## src/rtl/bpi_intrf_seq.sv

```systemverilog
`default_nettype none
// ============================================================================
// Module      : bpi_intrf_seq
// Description : Parametrised BPI parallel-flash strobe sequencer. Generates
//               E/G/W/L flash strobes for single-word writes and multi-word
//               reads, plus capture/load/address-increment strobes for the
//               datapath. All outputs are registered and decoded from the
//               next state, so while state==S the outputs equal decode(S).
// Ports       : CLK, RST (async, active-high)
//               EXECUTE, READ, WRITE, NWORDS[NW_W-1:0]  - command inputs
//               BUSY, CAP, E, G, W, L, LOAD, ADDR_INC,
//               DONE, ERR                               - registered strobes
// Revision    : 1.0 - initial parametrised release
// ============================================================================
module bpi_intrf_seq #(
  parameter int RD_WAIT = 3,
  parameter int PG_WAIT = 1,
  parameter int WE_CYC  = 2,
  parameter int WR_RCV  = 0,
  parameter int NW_W    = 8
) (
  input  logic            CLK,
  input  logic            RST,
  input  logic            EXECUTE,
  input  logic            READ,
  input  logic            WRITE,
  input  logic [NW_W-1:0] NWORDS,
  output logic            BUSY,
  output logic            CAP,
  output logic            E,
  output logic            G,
  output logic            W,
  output logic            L,
  output logic            LOAD,
  output logic            ADDR_INC,
  output logic            DONE,
  output logic            ERR
);

  localparam int MAX_A = (RD_WAIT > PG_WAIT) ? RD_WAIT : PG_WAIT;
  localparam int MAX_B = (WE_CYC > WR_RCV) ? WE_CYC : WR_RCV;
  localparam int MAXW  = (MAX_A > MAX_B) ? MAX_A : MAX_B;
  localparam int CW    = $clog2(MAXW + 1);

  // Held states load N-1 and leave when the counter reaches zero.
  localparam logic [CW-1:0] RD_LD = CW'(RD_WAIT - 1);
  localparam logic [CW-1:0] PG_LD = CW'(PG_WAIT - 1);
  localparam logic [CW-1:0] WE_LD = CW'(WE_CYC - 1);
  localparam int            WR_I  = (WR_RCV > 0) ? (WR_RCV - 1) : 0;
  localparam logic [CW-1:0] WR_LD = CW'(WR_I);

  localparam logic [3:0] S_STANDBY = 4'd0;
  localparam logic [3:0] S_CAPTURE = 4'd1;
  localparam logic [3:0] S_LATCH   = 4'd2;
  localparam logic [3:0] S_WE      = 4'd3;
  localparam logic [3:0] S_WR_RCV  = 4'd4;
  localparam logic [3:0] S_RD_WAIT = 4'd5;
  localparam logic [3:0] S_RD_LOAD = 4'd6;
  localparam logic [3:0] S_RD_NEXT = 4'd7;
  localparam logic [3:0] S_RD_HOLD = 4'd8;

  logic [3:0]      state, state_nxt;
  logic [CW-1:0]   cnt, cnt_nxt;
  logic [NW_W-1:0] rem, rem_nxt;
  logic            err_nxt;

  always_comb begin
    state_nxt = S_STANDBY;
    cnt_nxt   = cnt;
    rem_nxt   = rem;
    err_nxt   = 1'b0;
    case (state)
      S_STANDBY: state_nxt = EXECUTE ? S_CAPTURE : S_STANDBY;
      S_CAPTURE: begin
        state_nxt = S_LATCH;
        rem_nxt   = (NWORDS == '0) ? NW_W'(1) : NWORDS;
      end
      S_LATCH: begin
        if (WRITE) begin
          state_nxt = S_WE;
          cnt_nxt   = WE_LD;
        end else if (READ) begin
          state_nxt = S_RD_WAIT;
          cnt_nxt   = RD_LD;
        end else begin
          state_nxt = S_STANDBY;
          err_nxt   = 1'b1;
        end
      end
      S_WE: begin
        if (cnt != '0) begin
          state_nxt = S_WE;
          cnt_nxt   = cnt - 1'b1;
        end else if (WR_RCV > 0) begin
          state_nxt = S_WR_RCV;
          cnt_nxt   = WR_LD;
        end else begin
          state_nxt = S_STANDBY;
        end
      end
      S_WR_RCV: begin
        if (cnt != '0) begin
          state_nxt = S_WR_RCV;
          cnt_nxt   = cnt - 1'b1;
        end else begin
          state_nxt = S_STANDBY;
        end
      end
      S_RD_WAIT: begin
        if (cnt != '0) begin
          state_nxt = S_RD_WAIT;
          cnt_nxt   = cnt - 1'b1;
        end else begin
          state_nxt = S_RD_LOAD;
        end
      end
      S_RD_LOAD: begin
        rem_nxt   = rem - 1'b1;
        state_nxt = (rem > NW_W'(1)) ? S_RD_NEXT : S_RD_HOLD;
      end
      S_RD_NEXT: begin
        state_nxt = S_RD_WAIT;
        cnt_nxt   = PG_LD;
      end
      S_RD_HOLD: state_nxt = S_STANDBY;
      default:   state_nxt = S_STANDBY;
    endcase
  end

  // Decode of the next state; DONE in a held state depends on whether the
  // next cycle is its last one (counter reaching zero).
  logic busy_n, cap_n, e_n, g_n, w_n, l_n, load_n, inc_n, done_n;

  always_comb begin
    busy_n = (state_nxt != S_STANDBY);
    cap_n  = (state_nxt == S_CAPTURE);
    l_n    = (state_nxt == S_LATCH);
    w_n    = (state_nxt == S_WE);
    g_n    = (state_nxt == S_RD_WAIT) || (state_nxt == S_RD_LOAD) ||
             (state_nxt == S_RD_NEXT) || (state_nxt == S_RD_HOLD);
    e_n    = l_n || w_n || g_n || (state_nxt == S_WR_RCV);
    load_n = (state_nxt == S_RD_LOAD);
    inc_n  = (state_nxt == S_RD_NEXT);
    done_n = (state_nxt == S_RD_HOLD) ||
             ((state_nxt == S_WR_RCV) && (cnt_nxt == '0)) ||
             ((state_nxt == S_WE) && (cnt_nxt == '0) && (WR_RCV == 0));
  end

  always_ff @(posedge CLK or posedge RST) begin
    if (RST) begin
      state    <= S_STANDBY;
      cnt      <= '0;
      rem      <= '0;
      BUSY     <= 1'b0;
      CAP      <= 1'b0;
      E        <= 1'b0;
      G        <= 1'b0;
      W        <= 1'b0;
      L        <= 1'b0;
      LOAD     <= 1'b0;
      ADDR_INC <= 1'b0;
      DONE     <= 1'b0;
      ERR      <= 1'b0;
    end else begin
      state    <= state_nxt;
      cnt      <= cnt_nxt;
      rem      <= rem_nxt;
      BUSY     <= busy_n;
      CAP      <= cap_n;
      E        <= e_n;
      G        <= g_n;
      W        <= w_n;
      L        <= l_n;
      LOAD     <= load_n;
      ADDR_INC <= inc_n;
      DONE     <= done_n;
      ERR      <= err_nxt;
    end
  end

endmodule
`default_nettype wire

```

## config.mk

```make
export PLATFORM = asap7
export DESIGN_NAME = bpi_intrf_seq
export DESIGN_NICKNAME = d
export VERILOG_FILES = /design/src/rtl/bpi_intrf_seq.sv
export SDC_FILE = /design/constraint.sdc
export NUM_CORES = 1
export LEC_CHECK = 0
export ABC_AREA = 1
export CORE_UTILIZATION = 50
export CORNER = TC
export CTS_CLUSTER_SIZE = 16
export DETAILED_ROUTE_END_ITERATION = 8
export DONT_BUFFER_PORTS = 1
export HOLD_SLACK_MARGIN = 8.0
export PLACE_DENSITY = 0.7
export SLEW_MARGIN = 20
export SYNTH_ARGS = -nofsm -noshare
export SYNTH_HDL_FRONTEND = slang
export SYNTH_SLANG_ARGS = --single-unit
```

## constraint.sdc

```tcl
# times in ps, capacitances in fF
create_clock -name CLK -period 270 [get_ports CLK]
set_clock_uncertainty 10 [all_clocks]
set_input_delay 67.5 -clock CLK [delete_from_list [all_inputs] [get_ports CLK]]
set_output_delay 67.5 -clock CLK [all_outputs]
set_load 0.5 [all_outputs]
```

======== Word-level counts from Yosys, hierarchy flattened ========
Cells that the tools add are included.
W data, S select, Z words.
word-level totals
  logic and storage cells ................. 65
  output and inout port bits .............. 10
  register bits after elaboration ......... 24
cells by class
  reduce and logical (&&, ||, !) cells .... 17
  multiplexer cells ....................... 17
  add/sub/neg operators ................... 2
  $lt $le $gt $ge ......................... 1
  eq/ne operators ......................... 15
operator list
  kind                   count
  $eq A4 B3 Y1 const B   8
  $pmux W4 S8            1
  $eq A4 B2 Y1 const B   4
  $pmux W8 S2            1
  $mux W2                5
  $mux W3                3
  $eq A4 B1 Y1 const B   2
  $gt A8 B1 Y1 const B   1
  $logic_not A8 Y1       1
  $logic_or A1 B1 Y1     8
  $mux W8                1
  $sub A8 B1 Y8 const B  1
  $pmux W2 S3            1
  $eq A4 B4 Y1 const B   1
  $logic_not A4 Y1       1
  $mux W1                4
  $mux W4                1
  $reduce_bool A2 Y1     2
  $reduce_bool A4 Y1     1
  $reduce_or A3 Y1       1
  $logic_and A1 B1 Y1    2
  $logic_not A2 Y1       1
  $sub A2 B1 Y2 const B  1

======== Depth between registers and ports, before layout ========
Gate-level depths: netlist of run 1.
  depth in word-level cells ............... 9
  mapped depth ............................ 9

======== Worst setup path after synthesis of run 1 ========
No wires, ideal clock.
  kind .................................... reg2reg
  start point ............................. reg state[3]
  end point ............................... reg DONE
  slack ................................... -1.9 ps
  buffers on the path ..................... 1
  arrival ................................. 239.6 ps
  cell stages (with the launch flop) ...... 9
  required time ........................... 237.7 ps
  cell sequence ........................... DFFASRHQNx1 NAND2x2 NOR2x1 NAND2x1 NAND2x1 AND3x1 OR2x2 BUFx2 OAI21x1
on the way
  word-level cells in the longest chain between the ends .. 7
  elaborated cells on any way between the ends .. 19
RTL lines
  what                                                 RTL line  RTL
  start: declaration                                   62        logic [3:0] state, state_nxt;
  start signal: assignment                             165       state <= state_nxt;
  $eq A4 B3 Y1 / $eq A4 B2 Y1 (equally long branches)  72        case (state)
  $reduce_or A3 Y1 (no source line)                    n/a
  $pmux W2 S3 *                                        72
  via cnt_nxt[1]                                       63        logic [CW-1:0] cnt, cnt_nxt;
  $logic_not A2 Y1 *                                   145, 146
  $logic_and A1 B1 Y1                                  145       ((state_nxt == S_WR_RCV) && (cnt_nxt == '0)) ||
  $logic_or A1 B1 Y1                                   144       done_n = (state_nxt == S_RD_HOLD) ||
  $logic_or A1 B1 Y1 *                                 145
  via done_n                                           132       logic busy_n, cap_n, e_n, g_n, w_n, l_n, load_n, inc_n, done_n;
  end signal: assignment                               176       DONE <= done_n;
  end: declaration                                     36        output logic DONE,
Mark *: on every way through the listed nets, which the timed path passes. The rest lies on a longest branch.
A chain may end at the register's enable or synchronous reset.

======== Final worst setup path of run 1 ========
  start point ............................. reg state[0]
  end point ............................... reg rem[7]
on the way
  word-level cells in the longest chain between the ends .. 2
  elaborated cells on any way between the ends .. 4
RTL lines
  what                                                      RTL line  RTL
  $eq A4 B3 Y1 / $eq A4 B1 Y1 (equally long branches)       72
  $pmux W8 S2 / $reduce_bool A2 Y1 (equally long branches)  n/a
  end signal: assignment                                    167       rem <= rem_nxt;
  end: declaration                                          64        logic [NW_W-1:0] rem, rem_nxt;
Parallel ways exist; a longest one is shown, timed or not.

==> metrics, run 1 <==
outcome finished, final reports clean; M2 WL 147 µm; crit-path max FO 5; PD cells 4580 nW/µm²; Die Ht 8.60 µm; Yosys top cell area share 0.418; dominant cells by area after synthesis DFFASRHQNx1 42%, NOR2x1 7.6%, NAND2x1 7.2%; die footprint 74.0 µm²; Fin Setup TNS 0 ps; Detailed Routing Iterations Pass 1 4; clock slew seen by the registers of the worst setup and hold paths 42 ps; Crit-path slowest cell DFFASRHQNx1; crit path capture type flop; routed wire length 382 µm; biggest area consumer among synthesized cells DFFASRHQNx1; CP Class reg -> reg; Tmin final 268 ps; WP data required 293 ps; Total GRT Usage 0.0655; diode count 0; Final setup violation count 0; Worst Tran Pin Value 72.5 ps; leakage power 24.1 nW; largest net degree at the start of global routing 25; fill count 225; Final GP Congestion 0.487; WL/cell 1.49 µm; number of global-route vias before repair 1404; nets 223; WP buf/inv 2; share of cells above drive strength 1 0.292; vias per inst 5.82; Tot Pwr 0.124 mW; via count 1497; CTS buffer count 3; max-cap violations 0; highest clock rate 3740 MHz; final hold viol count 0; first-pass GRT wire length 636 µm; register area share after synthesis 0.418; row cnt 24; M3 wire len 177 µm; Tcrit/Tclk final 0.992; Initial Util 0.514; Rel. slew slack 0.773; clk root buf BUFx2; overall die width 8.60 µm; CTS tree done; CTS Sinks 24; final core occ 0.638; Synth Cell Area 21.8 µm²; Congestion Overflow GR 0; worst min path class in -> async; synthesized flop and latch total 24; most common cell in the netlist DFFASRHQNx1; H-Tree Depth 1; DRC 0; worst vdd rail ir drop 0.00142 V; Critical Path AT 291 ps; Cell variety after synth 27; routed wl M4 36 µm; Max Root-Sink Buffers 2; core area 42.3 µm²; Post-Synthesis Cells 157; crit path cell chain INVx3 -> NAND2x2 -> NOR2x2 -> NOR2x1 -> INVx2 -> AO21x1 -> NAND2x1; antenna-violating nets left 0; Max stage delay on crit path 88 ps; Final WS setup 2.29 ps; First DRT Iteration DRCs 11; critical path's top delay family flip-flops; unrepaired setup endpoints after global routing true; latest clock arrival within the worst-skew pair 50 ps; top cells by count, synth 24 x DFFASRHQNx1, 22 x INVx1, 19 x NOR2x1, 18 x NAND2x1, 8 x AO21x1; Synth async-reset ratio 1.00; Ports 23; I/O Buffers 0; max-slew violation count 0; hold_ws 9.84 ps; ys flop type DFFASRHQNx1; startpoint types flop; YS warnings 1; Place WS -3.50 ps; syn avg cell area 0.139 µm²; P&R area growth vs syn 24.0%; HPWL after DPL 308 µm
-- worst reg2reg max path: cells and delay by family, from the launching register on --
kind	cells	stage delay (ps)
simple gates	4	79
flops	1	88
buf+inv	2	47
compound gates	1	27
-- cell families after synthesis --
kind of cell    synth area share
simple gates               0.339
compound gates             0.163
buf+inv                   0.0783
flops                      0.418
other cells              0.00201
-- per-stage QoR --
stage | cell area (µm²) | instances
after floorplan | 22.8 | 180
after global placement | 25.2 | 240
after detailed placement | 25.2 | 240
after CTS | 25.9 | 249
after global routing | 27.0 | 257
final | 27.0 | 257
-- timing repair --
| item | CTS | global route |
|---|---|---|
| cloned | 0 | 0 |
| setup buffers | 2 | 8 |
| endpoints found under the setup margin | 4 | 6 |
| resized for setup | 0 | 5 |
| endpoints found under the hold margin | 3 | 0 |
| pin swaps | 1 | 6 |
| hold buffers | 3 | 0 |
-- layer usage --
metal / track usage / up-vias / part of all wire
M1: - / 579 / -
M2: 0.153 / 808 / 0.38
M3: 0.120 / 91 / 0.46
M4: 0.0165 / 19 / 0.094
M5: 0.0310 / 0 / 0.052
M6: 0 / 0 / 0
M7: 0 / - / 0
-- path summary, 6_finish.rpt --
kind	slack, ps	to	from	cells after the start
setup / recovery	2	rem[7]	state[0]	7
hold / removal	10	L	RST	2
setup reg to reg	2	rem[7]	state[0]	7
hold reg to reg	50	rem[3]	rem[3]	1
max in group asynchronous	213	state[0]	RST	2
min in group CLK	11	rem[5]	NWORDS[5]	1
-- cell type report --
| cell class | count | area (µm²) | share of cell area |
|---|---|---|---|
| Clock buffer | 3 | 0.219 | 0.00810 |
| Clock inverter | 1 | 0.0729 | 0.00270 |
| Inverter | 28 | 1.34 | 0.0497 |
| Multi-Input combinational cell | 101 | 11.2 | 0.416 |
| Sequential cell | 24 | 9.10 | 0.337 |
| Tap cell | 48 | 1.40 | 0.0518 |
| Tie cell | 24 | 1.05 | 0.0389 |
| Timing Repair Buffer | 28 | 2.58 | 0.0956 |
-- report_power, final --
group          switching [mW]  leakage [nW]  internal, mW
logic                 0.00557          19.7       0.00170
registers                   0          4.08        0.0704
clock network          0.0329         0.281        0.0132
total                  0.0385          24.1        0.0853
-- sequential cells by signal, indices dropped and copies added, names as in the netlist --
name and cells:
ERR 1, ADDR_INC 1, LOAD 1, DONE 1, G 1, W 1, E 1, rem 8
L 1, cnt 2, CAP 1, BUSY 1, state 4
-- layout by cell type, fill, tap and decap left out, types with 5 or more instances in the layout --
| master | count |
|---|---|
| AND2x2 | 5 |
| AO21x1 | 8 |
| AOI21x1 | 6 |
| BUFx2 | 6 |
| BUFx3 | 22 |
| DFFASRHQNx1 | 24 |
| INVx1 | 22 |
| NAND2x1 | 17 |
| NAND2x2 | 6 |
| NOR2x1 | 19 |
| NOR3x1 | 5 |
| OAI21x1 | 7 |
| TIEHIx1 | 24 |
No activity file was read; power rests on OpenSTA's default activity.
==> run 2: changes to the inputs <==
--- a/config.mk
+++ b/config.mk
@@ -6,13 +6,15 @@
 export NUM_CORES = 1
 export LEC_CHECK = 0
 export ABC_AREA = 1
-export CORE_UTILIZATION = 50
+export CELL_PAD_IN_SITES_DETAIL_PLACEMENT = 0
+export CELL_PAD_IN_SITES_GLOBAL_PLACEMENT = 1
+export CORE_UTILIZATION = 45
 export CORNER = TC
 export CTS_CLUSTER_SIZE = 16
 export DETAILED_ROUTE_END_ITERATION = 8
 export DONT_BUFFER_PORTS = 1
 export HOLD_SLACK_MARGIN = 8.0
-export PLACE_DENSITY = 0.7
+export PLACE_DENSITY = 0.77
 export SLEW_MARGIN = 20
 export SYNTH_ARGS = -nofsm -noshare
 export SYNTH_HDL_FRONTEND = slang
==> metrics, run 2 (synthesis results as in run 1) <==
outcome finished, final reports clean (unchanged); Max Root-Sink Buffers 2 (unchanged); final core occ 0.563 (was 0.638); via count 1429 (was 1497); diode count 0 (unchanged); Max stage delay on crit path 89 ps (was 88 ps); CTS tree done (unchanged); largest net degree at the start of global routing 15 (was 25); CTS Sinks 24 (unchanged); crit-path max FO 4 (was 5); Final WS setup 1.91 ps (was 2.29 ps); Congestion Overflow GR 0 (unchanged); vias per inst 5.65 (was 5.82); Tot Pwr 0.124 mW (about the same); worst r2r path cells 8 (was 7); routed wire length 370 µm (was 382 µm); Crit path top cell by count NAND2x1; Worst R2R Start state[3] (was state[0]); reg-to-reg slack, setup 2 ps (about the same); worst vdd rail ir drop 0.00176 V (was 0.00142 V); Critical Path AT 292 ps (was 291 ps); worst min path class in -> reg (was in -> async); core area 46.7 µm² (was 42.3 µm²); clock slew seen by the registers of the worst setup and hold paths 43 ps (was 42 ps); share of cells above drive strength 1 0.266 (was 0.292); P&R area growth vs syn 20.7% (was 24.0%); final hold viol count 0 (unchanged); HPWL after DPL 312 µm (was 308 µm); number of global-route vias before repair 1366 (was 1404); leakage power 22.6 nW (was 24.1 nW); CP endpoint DONE (was rem[7]); WL/cell 1.46 µm (was 1.49 µm); First DRT Iteration DRCs 20 (was 11); most frequent cells in the layout 24 x DFFASRHQNx1, 24 x TIEHIx1, 22 x INVx1, 18 x NAND2x1, 18 x NOR2x1 (was 24 x DFFASRHQNx1, 24 x TIEHIx1, 22 x INVx1, 22 x BUFx3, 19 x NOR2x1); Tmin final 268 ps (about the same); Die Ht 8.96 µm (was 8.60 µm); DRC 0 (unchanged); Final GP Congestion 0.504 (was 0.487); register with the most flip-flops rem (unchanged); CTS buffer count 3 (unchanged); WP data required 293 ps (about the same); overall die width 8.96 µm (was 8.60 µm); Tcrit/Tclk final 0.993 (was 0.992); die footprint 80.2 µm² (was 74.0 µm²); max reg flops 8 (unchanged); Largest regs rem (8), state (4), cnt (2) (unchanged); PD cells 4720 nW/µm² (was 4580 nW/µm²); Place WS 3.47 ps (was -3.50 ps); startpoint types flop (unchanged); unrepaired setup endpoints after global routing true (unchanged); Final setup violation count 0 (unchanged); H-Tree Depth 1 (unchanged); fill count 252 (was 225); Crit-path slowest cell DFFASRHQNx1 (unchanged); nets 217 (was 223); highest clock rate 3730 MHz (was 3740 MHz); clk root buf BUFx2 (unchanged); Rel. slew slack 0.675 (was 0.773); row cnt 25 (was 24); first-pass GRT wire length 610 µm (was 636 µm); I/O Buffers 0 (unchanged); reg2reg end DONE (was rem[7]); Initial Util 0.467 (was 0.514); CP Class reg -> reg (unchanged); Worst Tran Pin Value 104 ps (was 72.5 ps); Total GRT Usage 0.0608 (was 0.0655); max-cap violations 0 (unchanged); Fin Setup TNS 0 ps (unchanged); latest clock arrival within the worst-skew pair 50 ps (about the same); Detailed Routing Iterations Pass 1 2 (was 4); antenna-violating nets left 0 (unchanged); max-slew violation count 0 (unchanged); crit path capture type flop (unchanged); crit path cell chain NAND2x2 -> NOR2x1 -> NAND2x1 -> NAND2x1 -> AOI21x1 -> NAND2x1 -> OR2x2 -> OAI21x1 (was INVx3 -> NAND2x2 -> NOR2x2 -> NOR2x1 -> INVx2 -> AO21x1 -> NAND2x1); Ports 23 (unchanged); Critical path origin state[3] (was state[0])
-- run 2: cell types whose count changed in the layout (fill, tap and decap cells not counted) --
cell / before / now
BUFx3: 22 / 15
AND3x2: 0 / 1
AND3x4: 1 / 0
BUFx2: 6 / 7
NAND2x1: 17 / 18
NAND2x2: 6 / 5
NOR2x1: 19 / 18
NOR2x2: 3 / 4
NOR3x1: 5 / 6
NOR3x2: 1 / 0
-- run 2: timing repair --
item	4_1_cts	5_1_grt
resized for setup	0	3
endpoints found under the hold margin	14	0
endpoints found under the setup margin	0	8
setup buffers	0	2
hold buffers	4	0
-- run 2: worst min path at each step --
stage / from / endpoint / cells past startpoint
floorplan: rem[3] / rem[3] / 1
global placement: rem[3] / rem[3] / 1
detailed placement: rem[3] / rem[3] / 1
CTS: NWORDS[5] / rem[5] / 1
global route: NWORDS[5] / rem[5] / 1
finish: NWORDS[5] / rem[5] / 1
-- run 2: cell type report --
class	instances	area [µm²]	share of cell area
clock buffers	3	0.219	0.00832
repair buffers	22	2.04	0.0776
well taps	50	1.46	0.0555
inverters	28	1.34	0.0510
multi-input cells	101	11.0	0.419
clock inverters	1	0.0729	0.00277
tie cells	24	1.05	0.0399
flip-flops and latches	24	9.10	0.346
-- run 2: layer usage --
metal,global-route usage,wire length [µm],up-vias
M1,-,-,566
M2,0.134,150,780
M3,0.123,175,65
M4,0.0142,23,18
M5,0.0242,21,0
M6,0,0,0
M7,0,0,-
-- run 2: through the flow --
stage / hold WS, ps / instance area (µm²) / cells
2_1_floorplan: 47.2 / 22.8 / 180
3_3_place_gp: 50.3 / 25.4 / 243
3_5_place_dp: 50.0 / 25.4 / 243
4_1_cts: 9.45 / 26.0 / 251
5_1_grt: 8.34 / 26.3 / 253
6_report: 10.4 / 26.3 / 253
-- run 2: worst max-delay path, delay by kind of cell, from the launching register on --
family | cells | cell delay [ps]
AO/OA/AOI/OAI | 2 | 27
flip-flops | 1 | 89
AND/OR/NAND/NOR | 6 | 125
-- run 2: power by group --
part	total [mW]	internal, mW	switching (mW)
sequential	0.0704	0.0704	0
clock	0.0463	0.0132	0.0331
combinational	0.00752	0.00188	0.00563
==> run 3: changes to the inputs <==
--- a/config.mk
+++ b/config.mk
@@ -10,7 +10,8 @@
 export CELL_PAD_IN_SITES_GLOBAL_PLACEMENT = 1
 export CORE_UTILIZATION = 45
 export CORNER = TC
-export CTS_CLUSTER_SIZE = 16
+export CTS_BUF_LIST = BUFx16f_ASAP7_75t_R
+export CTS_CLUSTER_SIZE = 20
 export DETAILED_ROUTE_END_ITERATION = 8
 export DONT_BUFFER_PORTS = 1
 export HOLD_SLACK_MARGIN = 8.0
==> metrics, run 3 (synthesis results as in run 1) <==
outcome finished, final reports clean (unchanged); hold-critical path depth 2 (was 1); Die Ht 8.96 µm (unchanged); CTS buffer count 3 (unchanged); WL/cell 1.49 µm (was 1.46 µm); overall die width 8.96 µm (unchanged); reg2reg end DONE (unchanged); die footprint 80.2 µm² (unchanged); nets 214 (was 217); leakage power 23.5 nW (was 22.6 nW); WP data required 278 ps (was 293 ps); I/O Buffers 0 (unchanged); largest net degree at the start of global routing 15 (unchanged); max-cap violations 0 (unchanged); Tmin final 262 ps (was 268 ps); antenna-violating nets left 0 (unchanged); final core occ 0.572 (was 0.563); Tot Pwr 0.197 mW (was 0.124 mW); hold path startpoint NWORDS[7] (was NWORDS[5]); highest clock rate 3820 MHz (was 3730 MHz); Critical Path AT 270 ps (was 292 ps); first-pass GRT wire length 605 µm (was 610 µm); startpoint types flop (unchanged); diode count 0 (unchanged); Initial Util 0.467 (unchanged); Ports 23 (unchanged); HPWL after DPL 312 µm (unchanged); design area 26.7 µm² (was 26.3 µm²); DP Area 25.4 µm² (unchanged); crit path capture type flop (unchanged); crit-path max FO 5 (was 4); Rel. slew slack 0.671 (was 0.675); Congestion Overflow GR 0 (unchanged); Total GRT Usage 0.0608 (unchanged); worst min path class in -> reg (unchanged); register with the most flip-flops rem (unchanged); row cnt 25 (unchanged); Largest regs rem (8), state (4), cnt (2) (unchanged); unrepaired setup endpoints after global routing false (was true); worst r2r path cells 9 (was 8); H-Tree Depth 1 (unchanged); Worst Tran Pin Value 105 ps (was 104 ps); Register Area 9.10 µm² (unchanged); max-slew violation count 0 (unchanged); Final GP Congestion 0.504 (unchanged); CP Class reg -> reg (unchanged); DRC 0 (unchanged); CTS tree done (unchanged); routed wire length 373 µm (was 370 µm); worst vdd rail ir drop 0.00504 V (was 0.00176 V); PD cells 7380 nW/µm² (was 4720 nW/µm²); Worst Hold End rem[7] (was rem[5]); most frequent cells in the layout 24 x DFFASRHQNx1, 24 x TIEHIx1, 22 x INVx1, 19 x NOR2x1, 18 x NAND2x1 (was 24 x DFFASRHQNx1, 24 x TIEHIx1, 22 x INVx1, 18 x NAND2x1, 18 x NOR2x1); Tcrit/Tclk final 0.969 (was 0.993); reg-to-reg slack, setup 8 ps (was 2 ps); clock slew seen by the registers of the worst setup and hold paths 11 ps (was 43 ps); Final setup violation count 0 (unchanged); vias per inst 5.73 (was 5.65); Fin Setup TNS 0 ps (unchanged); Detailed Routing Iterations Pass 1 2 (unchanged); via count 1433 (was 1429); share of cells above drive strength 1 0.245 (was 0.266); Worst R2R Start state[2] (was state[3]); number of global-route vias before repair 1334 (was 1366); max reg flops 8 (unchanged); final hold viol count 0 (unchanged); clk root buf BUFx16f (was BUFx2); CTS Sinks 24 (unchanged); core area 46.7 µm² (unchanged); fill count 243 (was 252); P&R area growth vs syn 22.6% (was 20.7%); footprint of the multi-input gates 10.9 µm² (was 11.0 µm²); latest clock arrival within the worst-skew pair 37 ps (was 50 ps); First DRT Iteration DRCs 25 (was 20); Max Root-Sink Buffers 2 (unchanged)
==> run 3: changes by cell type in the layout (fill, tap and decap cells not counted), sizes merged <==
cell,change
BUF,-3
==> run 3: worst max path at each step <==
stage             start  cells past startpoint  endpoint
6_report       state[2]                      9      DONE
4_1_cts        state[1]                      7    rem[7]
2_1_floorplan  state[3]                      8      DONE
3_5_place_dp   state[1]                      7         E
5_1_grt        state[3]                      8      DONE
3_3_place_gp   state[1]                      7         E
==> run 3: final cells by class <==
class                      instances  share of cell area
inverter                          28              0.0502
multi-input combinational        101               0.410
tie                               24              0.0393
sequential                        24               0.341
timing repair buffer              19              0.0666
clock inverter                     1             0.00273
clock buffer                       3              0.0360
tap                               50              0.0546
==> run 3: what timing repair did <==
action                                 in CTS  in global routing
endpoints found under the hold margin       0                  0
setup endpoints to repair                   0                  4
resized for setup                           0                  0
setup buffers                               0                  3
hold buffers                                0                  0
==> run 3: layer usage <==
layer / part of all wire / wire length, µm / global-route usage / up-vias
M3: 0.47 / 174 / 0.122 / 75
M6: 0 / 0 / 0 / 0
M4: 0.070 / 26 / 0.0163 / 17
M2: 0.40 / 150 / 0.133 / 781
M1: - / - / - / 560
M5: 0.056 / 21 / 0.0253 / 0
M7: 0 / 0 / 0 / -
==> run 3: report_power, final <==
part / switching (mW) / internal (mW) / total (mW)
Combinational: 0.00529 / 0.00113 / 0.00643
Sequential: 0 / 0.0718 / 0.0718
Clock: 0.0402 / 0.0786 / 0.119
==> run 3: worst max-delay path, cell delays in order, from the launching register on <==
cell and delay (ps):
DFFASRHQNx1 76, INVx2 24, NAND2x2 15, BUFx6f 23, INVx1 11, AOI21x1 15, OAI21x1 16, NAND2x1 13
OR2x2 25, OAI21x1 12
==> run 3: through the flow <==
stage / hold WS, ps / worst slack (ps) / std cells
after global placement: 50.3 / 3.27 / 243
final: 25.5 / 8.41 / 250
after CTS: 24.6 / 7.50 / 247
after detailed placement: 50.0 / 3.47 / 243
after global routing: 25.0 / 0.157 / 250
after floorplan: 47.2 / -1.85 / 180
